`src/rtl/serial_subtractor.sv`:
```
// -----------------------------------------------------------------------------
// serial_subtractor
//
// Bit-serial unsigned subtractor. It computes diff = a - b one bit per clock,
// starting with the LSB. Each bit step is a full subtract: the two operand bits
// and a registered borrow produce one difference bit and the next borrow. A
// single sequencer FSM (IDLE -> RUN -> DONE) provides the start/done handshake.
//
// Ports
//   clk     in   1      single clock; all state updates on the rising edge
//   rst     in   1      synchronous, active-high reset
//   start   in   1      operation request; sampled only in IDLE or DONE
//   a       in   WIDTH  minuend, captured when start is accepted
//   b       in   WIDTH  subtrahend, captured when start is accepted
//   busy    out  1      high while the FSM is in RUN
//   done    out  1      one-cycle pulse; diff/borrow hold a new result
//   diff    out  WIDTH  (a - b) modulo 2**WIDTH
//   borrow  out  1      final borrow out, 1 when a < b (unsigned)
//
// Timing: start accepted at edge k, RUN occupies edges k+1..k+WIDTH, done is
// high in the cycle after edge k+WIDTH. One operation per WIDTH+1 cycles.
// -----------------------------------------------------------------------------
module serial_subtractor #(
    parameter int WIDTH = 8,
    parameter int CNT_W = 4
) (
    input  logic             clk,
    input  logic             rst,
    input  logic             start,
    input  logic [WIDTH-1:0] a,
    input  logic [WIDTH-1:0] b,
    output logic             busy,
    output logic             done,
    output logic [WIDTH-1:0] diff,
    output logic             borrow
);

    typedef enum logic [1:0] {
        ST_IDLE = 2'd0,
        ST_RUN  = 2'd1,
        ST_DONE = 2'd2
    } state_t;

    state_t           state_reg;

    // Operand shift registers: bit 0 is the bit being processed this cycle.
    logic [WIDTH-1:0] a_sh_reg;
    logic [WIDTH-1:0] b_sh_reg;
    // Difference bits enter at the MSB and move right, so after WIDTH shifts
    // the first (LSB) result bit has reached bit 0.
    logic [WIDTH-1:0] work_reg;
    logic             br_reg;
    logic [CNT_W-1:0] cnt_reg;

    // Registered outputs.
    logic [WIDTH-1:0] diff_reg;
    logic             borrow_reg;
    logic             busy_reg;
    logic             done_reg;

    // -------------------------------------------------------------------------
    // Single bit step
    // -------------------------------------------------------------------------
    logic             a_bit;
    logic             b_bit;
    logic             d_bit;
    logic             br_next;
    logic [WIDTH-1:0] work_next;
    logic             last_bit;
    logic             accept;

    always_comb begin
        a_bit     = a_sh_reg[0];
        b_bit     = b_sh_reg[0];
        d_bit     = a_bit ^ b_bit ^ br_reg;
        // Borrow out when a<b for this bit, or when the bits are equal and a
        // borrow is already pending.
        br_next   = (~a_bit & b_bit) | (~(a_bit ^ b_bit) & br_reg);
        work_next = {d_bit, work_reg[WIDTH-1:1]};
        last_bit  = (cnt_reg == CNT_W'(WIDTH - 1));
        // start is only honoured when no operation is in flight.
        accept    = start && (state_reg != ST_RUN);
    end

    // -------------------------------------------------------------------------
    // Sequencer and datapath
    // -------------------------------------------------------------------------
    always_ff @(posedge clk) begin
        if (rst) begin
            state_reg  <= ST_IDLE;
            a_sh_reg   <= '0;
            b_sh_reg   <= '0;
            work_reg   <= '0;
            br_reg     <= 1'b0;
            cnt_reg    <= '0;
            diff_reg   <= '0;
            borrow_reg <= 1'b0;
            busy_reg   <= 1'b0;
            done_reg   <= 1'b0;
        end else begin
            // done is a pulse; it is only re-asserted on the completing edge.
            done_reg <= 1'b0;

            case (state_reg)
                ST_IDLE, ST_DONE: begin
                    if (accept) begin
                        a_sh_reg  <= a;
                        b_sh_reg  <= b;
                        work_reg  <= '0;
                        br_reg    <= 1'b0;
                        cnt_reg   <= '0;
                        busy_reg  <= 1'b1;
                        state_reg <= ST_RUN;
                    end else begin
                        busy_reg  <= 1'b0;
                        state_reg <= ST_IDLE;
                    end
                end

                ST_RUN: begin
                    a_sh_reg <= a_sh_reg >> 1;
                    b_sh_reg <= b_sh_reg >> 1;
                    work_reg <= work_next;
                    br_reg   <= br_next;
                    cnt_reg  <= cnt_reg + CNT_W'(1);
                    if (last_bit) begin
                        // Publish the completed word directly from the step
                        // logic so the result lands on the same edge.
                        diff_reg   <= work_next;
                        borrow_reg <= br_next;
                        busy_reg   <= 1'b0;
                        done_reg   <= 1'b1;
                        state_reg  <= ST_DONE;
                    end
                end

                default: begin
                    busy_reg  <= 1'b0;
                    state_reg <= ST_IDLE;
                end
            endcase
        end
    end

    assign busy   = busy_reg;
    assign done   = done_reg;
    assign diff   = diff_reg;
    assign borrow = borrow_reg;

endmodule

```
`config.mk`:
```
export PLATFORM = asap7
export DESIGN_NAME = serial_subtractor
export DESIGN_NICKNAME = d
export VERILOG_FILES = /design/src/rtl/serial_subtractor.sv
export SDC_FILE = /design/constraint.sdc
export NUM_CORES = 1
export LEC_CHECK = 0
export BUFFER_PORTS_ARGS = -buffer_cell BUFx2_ASAP7_75t_R
export CORE_MARGIN = 1.5
export CORE_UTILIZATION = 52
export CORNER = TC
export CTS_CLUSTER_DIAMETER = 5
export DETAILED_ROUTE_END_ITERATION = 10
export PLACE_DENSITY = 0.88
export SYNTH_ARGS = -nofsm -noshare
export SYNTH_HDL_FRONTEND = slang
export SYNTH_SLANG_ARGS = --single-unit
export TNS_END_PERCENT = 5
```
`constraint.sdc`:
```
# times in ps, capacitances in fF
create_clock -name clk -period 190 [get_ports clk]
set_clock_uncertainty 5 [all_clocks]
set_input_delay 19 -clock clk [delete_from_list [all_inputs] [get_ports clk]]
set_output_delay 19 -clock clk [all_outputs]
set_load 1 [all_outputs]
```
==> flow_metrics.env, run 1 <==
export IMPL_drtIter0Drc=72
export IMPL_dieWidth_um=10.41
export IMPL_worst_pin_slew_ps=49.22
export IMPL_layout_common_cells="BUFx2 (51), INVx1 (40), DFFHQNx1 (40)"
export IMPL_postPlaceCellArea_sq_um=32.85
export IMPL_synthToLayoutAreaGrowth_pct=24.48
export IMPL_timing_final_ws_setup_ps=-21.88
export IMPL_cp_arrival_ps=245
export IMPL_synth_warning_count=1
export IMPL_start_util=0.5534
export IMPL_wl_m3_um=259
export IMPL_power_per_cell_area_mw_per_mm2=14340
export IMPL_setup_worst_path_class="flip-flop to flip-flop"
export IMPL_vias=2235
export IMPL_cap_viol_max_count=0
export IMPL_diodes=0
export IMPL_utilization=0.6889
export IMPL_via_per_inst=6.752
export IMPL_clock_latency_ps=55
export IMPL_remaining_drc_errors=0
export IMPL_ys_ff_latch=40
export IMPL_period_needed_ps=211.9
export IMPL_cts_reportedPaths_clkPinSlew_ps=39
export IMPL_cts_tree="built"
export IMPL_p_leak_nw=34.57
export IMPL_postLayoutCellArea_sq_um=35.52
export IMPL_ys_types=23
export IMPL_fin_crit_sh=1.115
export IMPL_hold_viol_final=0
export IMPL_drt_first_pass_iters=4
export IMPL_yosysSeqAreaShare=0.4088
export IMPL_final_common_cell="BUFx2"
export IMPL_reg2reg_from="busy"
export IMPL_wl_per_cell_um=1.656
export IMPL_wl_m4_um=53
export IMPL_grt_pass1_vias=2123
export IMPL_irDropWorstVdd_mv=4.174
export IMPL_finalPower_mw=0.5092
export IMPL_crit_path_end_kind="flip-flop"
export IMPL_routed_wl_um=548
export IMPL_ioPinCount=30
export IMPL_drv_slew=0
export IMPL_cts_path_max_buffers=2
export IMPL_violations="setup timing"
export IMPL_reg2reg_to="diff[2]"
export IMPL_reg2reg_slack_ps=-22
export IMPL_grt_total_usage=0.06266
export IMPL_nNetsFinal=298
export IMPL_port_buffers=29
export IMPL_grt_pass1_wl_um=925
export IMPL_clock_fmax_mhz=4720
export IMPL_syn_inst=219
export IMPL_synth_top_area_cell="DFFHQNx1"
export IMPL_r2r_cells=5
export IMPL_syn_avg_cell_area_sq_um=0.1303
export IMPL_start_kind="flip-flop"
export IMPL_wl_m2_um=213
export IMPL_syn_area_sq_um=28.53
export IMPL_holdCritPathClass="input port to flip-flop"
export IMPL_cp_data_required_time_ps=224
export IMPL_cts_max_level=2
export IMPL_drive_gt1_frac=0.5161
export IMPL_crit_start="busy"
export IMPL_outcome="complete, but fails checks"
export IMPL_crit_fanout=8
export IMPL_synthTopCellsByArea="DFFHQNx1 (41%), OA211x2 (11%), OA21x2 (9.3%)"
export IMPL_setup_viol=38
export IMPL_antenna_left=0
export IMPL_grt_max_degree=33
export IMPL_synth_top_area_frac=0.4088
export IMPL_crit_end="diff[2]"
export IMPL_dieArea_sq_um=108.3
export IMPL_maxSlewHeadroom=0.8462
export IMPL_rows=26
export IMPL_clock_sinks=40
export IMPL_hpwl_um=364.1
export IMPL_cts_root_buf="BUFx2"
export IMPL_cts_buffers=5
export IMPL_rsz0062_at_grt="true"
export IMPL_grt_overflow_total=0
export IMPL_tns_ps=-533.8
export IMPL_die_h_um=10.41
export IMPL_place_congestion=0.5015
export IMPL_core_sq_um=51.55
export IMPL_synth_nets=239
==> final cells by class <==
class,count,area (sq um)
Fill cell,245,16.04
Multi-Input combinational cell,114,13.11
Sequential cell,40,11.66
Timing Repair Buffer,75,6.474
Inverter,42,1.866
Tap cell,52,1.516
Clock buffer,8,0.8894
==> stage by stage <==
step | hold WS (ps) | cells | worst slack (ps)
4_1_cts | 5.539 | 331 | -20.15
5_1_grt | 4.838 | 331 | -26.61
6_report | 5.453 | 331 | -21.88
3_3_place_gp | 53.48 | 302 | -14.72
3_5_place_dp | 53.75 | 302 | -20.49
2_1_floorplan | 36.55 | 219 | -23.30
==> worst min-delay path by stage <==
stage / cells after the start / to / start / slack, ps
2_1_floorplan: 2 / borrow / rst / 37
3_3_place_gp: 1 / diff[2] / diff[2] / 53
3_5_place_dp: 1 / diff[1] / diff[1] / 54
4_1_cts: 4 / diff[1] / rst / 6
5_1_grt: 4 / diff[5] / rst / 5
6_report: 4 / diff[5] / rst / 5
==> power breakdown <==
| part | internal, mW | switching (mW) | total (mW) |
|---|---|---|---|
| Sequential | 0.259 | 0.00338 | 0.262 |
| Combinational | 0.0460 | 0.0378 | 0.0838 |
| Clock | 0.0803 | 0.0830 | 0.163 |
| Total | 0.385 | 0.124 | 0.509 |
==> timing repair <==
item | CTS | global route
pin swaps | 2 | 1
endpoints found under the setup margin | 41 | 39
setup buffers | 3 | 0
resized for setup | 7 | 0
hold buffers | 18 | 0
gates cloned | 0 | 0
endpoints found under the hold margin | 24 | 0
==> worst max-delay path, stage by stage (launching register included) <==
cell      delay (ps)
DFFHQNx1          64
BUFx3             28
BUFx6f            20
OR4x1             36
BUFx6f            24
AOI211x1          16
==> layer usage <==
metal,part of all wire,vias up,track usage
M1,-,905,-
M2,0.39,1166,0.1364
M3,0.47,135,0.1239
M4,0.097,29,0.02204
M5,0.040,0,0.02240
M6,0,0,0
M7,0,-,0
==> synth_stat cells <==
library cell,instances
INVx2,1
NAND2x1,1
FAx1,1
NOR3x1,1
AND5x1,8
BUFx6f,2
OA21x2,26
OR4x1,1
AO31x2,1
BUFx2,15
OA211x2,28
OA31x2,1
DFFHQNx1,40
AND3x1,11
INVx1,41
NOR2x1,2
AO32x1,15
OR3x1,2
AND4x1,4
AND2x2,3
OR5x1,1
AOI211x1,8
BUFx3,6
==> kinds of logic after synthesis <==
group,Yosys count,synth area share
fa+ha+maj,1,0.007154
flops,40,0.4088
buf+inv,65,0.1318
simple gates,34,0.1185
compound gates,79,0.3337
No activity file was read; power rests on OpenSTA's default activity.
==> inputs of run 2 (changes only) <==
==> config.mk (replaced) <==
export PLATFORM = asap7
export DESIGN_NAME = serial_subtractor
export DESIGN_NICKNAME = d
export VERILOG_FILES = /design/src/rtl/serial_subtractor.sv
export SDC_FILE = /design/constraint.sdc
export NUM_CORES = 1
export LEC_CHECK = 0
export CORE_MARGIN = 1.5
export CORE_UTILIZATION = 55
export CORNER = TC
export CTS_CLUSTER_DIAMETER = 5
export DETAILED_ROUTE_END_ITERATION = 10
export DONT_BUFFER_PORTS = 1
export PLACE_DENSITY = 0.87
export SYNTH_ARGS = -nofsm -noshare
export SYNTH_HDL_FRONTEND = slang
export SYNTH_SLANG_ARGS = --single-unit
export TNS_END_PERCENT = 5
==> flow_metrics.env, run 2 (same netlist as run 1, synthesis figures left out) <==
export IMPL_rows=26
export IMPL_ioPinCount=30
export IMPL_wl_m4_um=67
export IMPL_clkPwrFrac=0.354
export IMPL_crit_fanout=8
export IMPL_wl_per_cell_um=1.860
export IMPL_start_util=0.5659
export IMPL_clock_fmax_mhz=4644
export IMPL_p_sw_mw=0.1303
export IMPL_port_buffers=0
export IMPL_crit_path_end_kind="flip-flop"
export IMPL_drv_slew=0
export IMPL_drtIter0Drc=63
export IMPL_violations="setup timing"
export IMPL_p_leak_nw=34.23
export IMPL_clock_sinks=40
export IMPL_vias=2269
export IMPL_fin_crit_sh=1.133
export IMPL_grt_max_degree=33
export IMPL_grt_pass1_wl_um=962
export IMPL_nNetsFinal=288
export IMPL_cts_buffers=5
export IMPL_cts_max_level=2
export IMPL_cp_arrival_ps=252
export IMPL_dieArea_sq_um=104.1
export IMPL_maxSlewHeadroom=0.7343
export IMPL_die_h_um=10.20
export IMPL_num_fill_cells=229
export IMPL_comb_power_share=0.160
export IMPL_irDropWorstVdd_mv=3.526
export IMPL_grt_total_usage=0.07330
export IMPL_start_kind="flip-flop"
export IMPL_timing_final_ws_setup_ps=-25.32
export IMPL_finalPower_mw=0.5388
export IMPL_routed_wl_um=597
export IMPL_cts_tree="built"
export IMPL_holdCritPathClass="input port to flip-flop"
export IMPL_grt_overflow_total=0
export IMPL_wl_m2_um=209
export IMPL_setup_viol=38
export IMPL_rsz0062_at_grt="true"
export IMPL_postLayoutCellArea_sq_um=35.23
export IMPL_hpwl_um=374.1
export IMPL_postPlaceCellArea_sq_um=30.65
export IMPL_layout_common_cells="BUFx2 (42), INVx1 (40), DFFHQNx1 (40)"
export IMPL_place_congestion=0.5086
export IMPL_cts_root_buf="BUFx2"
export IMPL_setup_worst_path_class="flip-flop to flip-flop"
export IMPL_outcome="complete, but fails checks"
export IMPL_clock_latency_ps=56
export IMPL_wl_m3_um=296
export IMPL_final_common_cell="BUFx2"
export IMPL_place_inst=272
export IMPL_diodes=0
export IMPL_remaining_drc_errors=0
export IMPL_worst_pin_slew_ps=85.03
export IMPL_multi_input_area_sq_um=13.17
export IMPL_cts_path_max_buffers=2
export IMPL_dieWidth_um=10.20
export IMPL_p_int_mw=0.4085
export IMPL_cap_viol_max_count=0
export IMPL_place_ws_ps=-22.56
export IMPL_period_needed_ps=215.3
export IMPL_hold_viol_final=0
export IMPL_power_per_cell_area_mw_per_mm2=15300
export IMPL_antenna_left=0
export IMPL_final_cells=321
export IMPL_hold_slack_ps=0.1202
export IMPL_cp_data_required_time_ps=226
export IMPL_drive_gt1_frac=0.5019
export IMPL_drt_first_pass_iters=2
export IMPL_grt_pass1_vias=2136
export IMPL_core_sq_um=50.42
export IMPL_ff_latch_area_sq_um=11.66
export IMPL_cts_reportedPaths_clkPinSlew_ps=39
export IMPL_synthToLayoutAreaGrowth_pct=23.45
export IMPL_via_per_inst=7.069
export IMPL_p_sw_frac=0.2418
export IMPL_pwr_share_seq=0.486
==> run 2: changes by cell type in the layout (fill, tap and decap cells not counted), sizes merged <==
cell  change
BUF      -11
INV       +1
==> run 2: critical path, stage by stage (launching register included) <==
cell and delay (ps):
DFFHQNx1 66, BUFx3 30, BUFx6f 22, OR4x1 36, BUFx6f 24, AOI211x1 16
==> run 2: final timing paths <==
| path | from | end | slack (ps) | cells after the start |
|---|---|---|---|---|
| max | busy | diff[3] | -25 | 5 |
| max reg2reg | busy | diff[3] | -25 | 5 |
| min | rst | cnt_reg[2] | 0.1 | 3 |
| min reg2reg | diff[6] | diff[6] | 52 | 1 |
==> run 2: metrics by stage <==
step / utilization / setup TNS [ps]
final: 0.6987 / -540.3
after global placement: 0.6079 / -507.3
after CTS: 0.6952 / -364.0
after floorplan: - / -499.4
after global routing: 0.6987 / -789.6
after detailed placement: 0.6079 / -553.5
==> run 2: layer usage <==
| metal | track usage | vias to the layer above | share of wire |
|---|---|---|---|
| M3 | 0.1490 | 180 | 0.50 |
| M7 | 0 | - | 0 |
| M6 | 0 | 0 | 0 |
| M2 | 0.1569 | 1174 | 0.35 |
| M4 | 0.02309 | 30 | 0.11 |
| M5 | 0.02723 | 0 | 0.039 |
| M1 | - | 885 | - |
==> run 2: area by class of cell <==
class | count | area share
Clock buffer | 7 | 0.02856
Clock inverter | 1 | 0.002070
Inverter | 42 | 0.05298
Multi-Input combinational cell | 114 | 0.3738
Sequential cell | 40 | 0.3311
Tap cell | 52 | 0.04305
Timing Repair Buffer | 65 | 0.1685
==> run 2: repair_timing <==
action                                  CTS  global route
setup buffers                             3             1
resized for setup                         7             3
hold endpoints to repair                 27             0
hold buffers                             37             0
pin swaps                                22            11
endpoints found under the setup margin   41            41
==> run 2: power by group through the flow <==
| stage | Combinational (mW) | Sequential [mW] | Clock [mW] |
|---|---|---|---|
| 2_1_floorplan | 0.0525 | 0.274 | 0 |
| 3_5_place_dp | 0.0618 | 0.274 | 0 |
| 4_1_cts | 0.0830 | 0.262 | 0.189 |
| 3_3_place_gp | 0.0612 | 0.274 | 0 |
| 5_1_grt | 0.0894 | 0.262 | 0.196 |
| 6_report | 0.0860 | 0.262 | 0.191 |
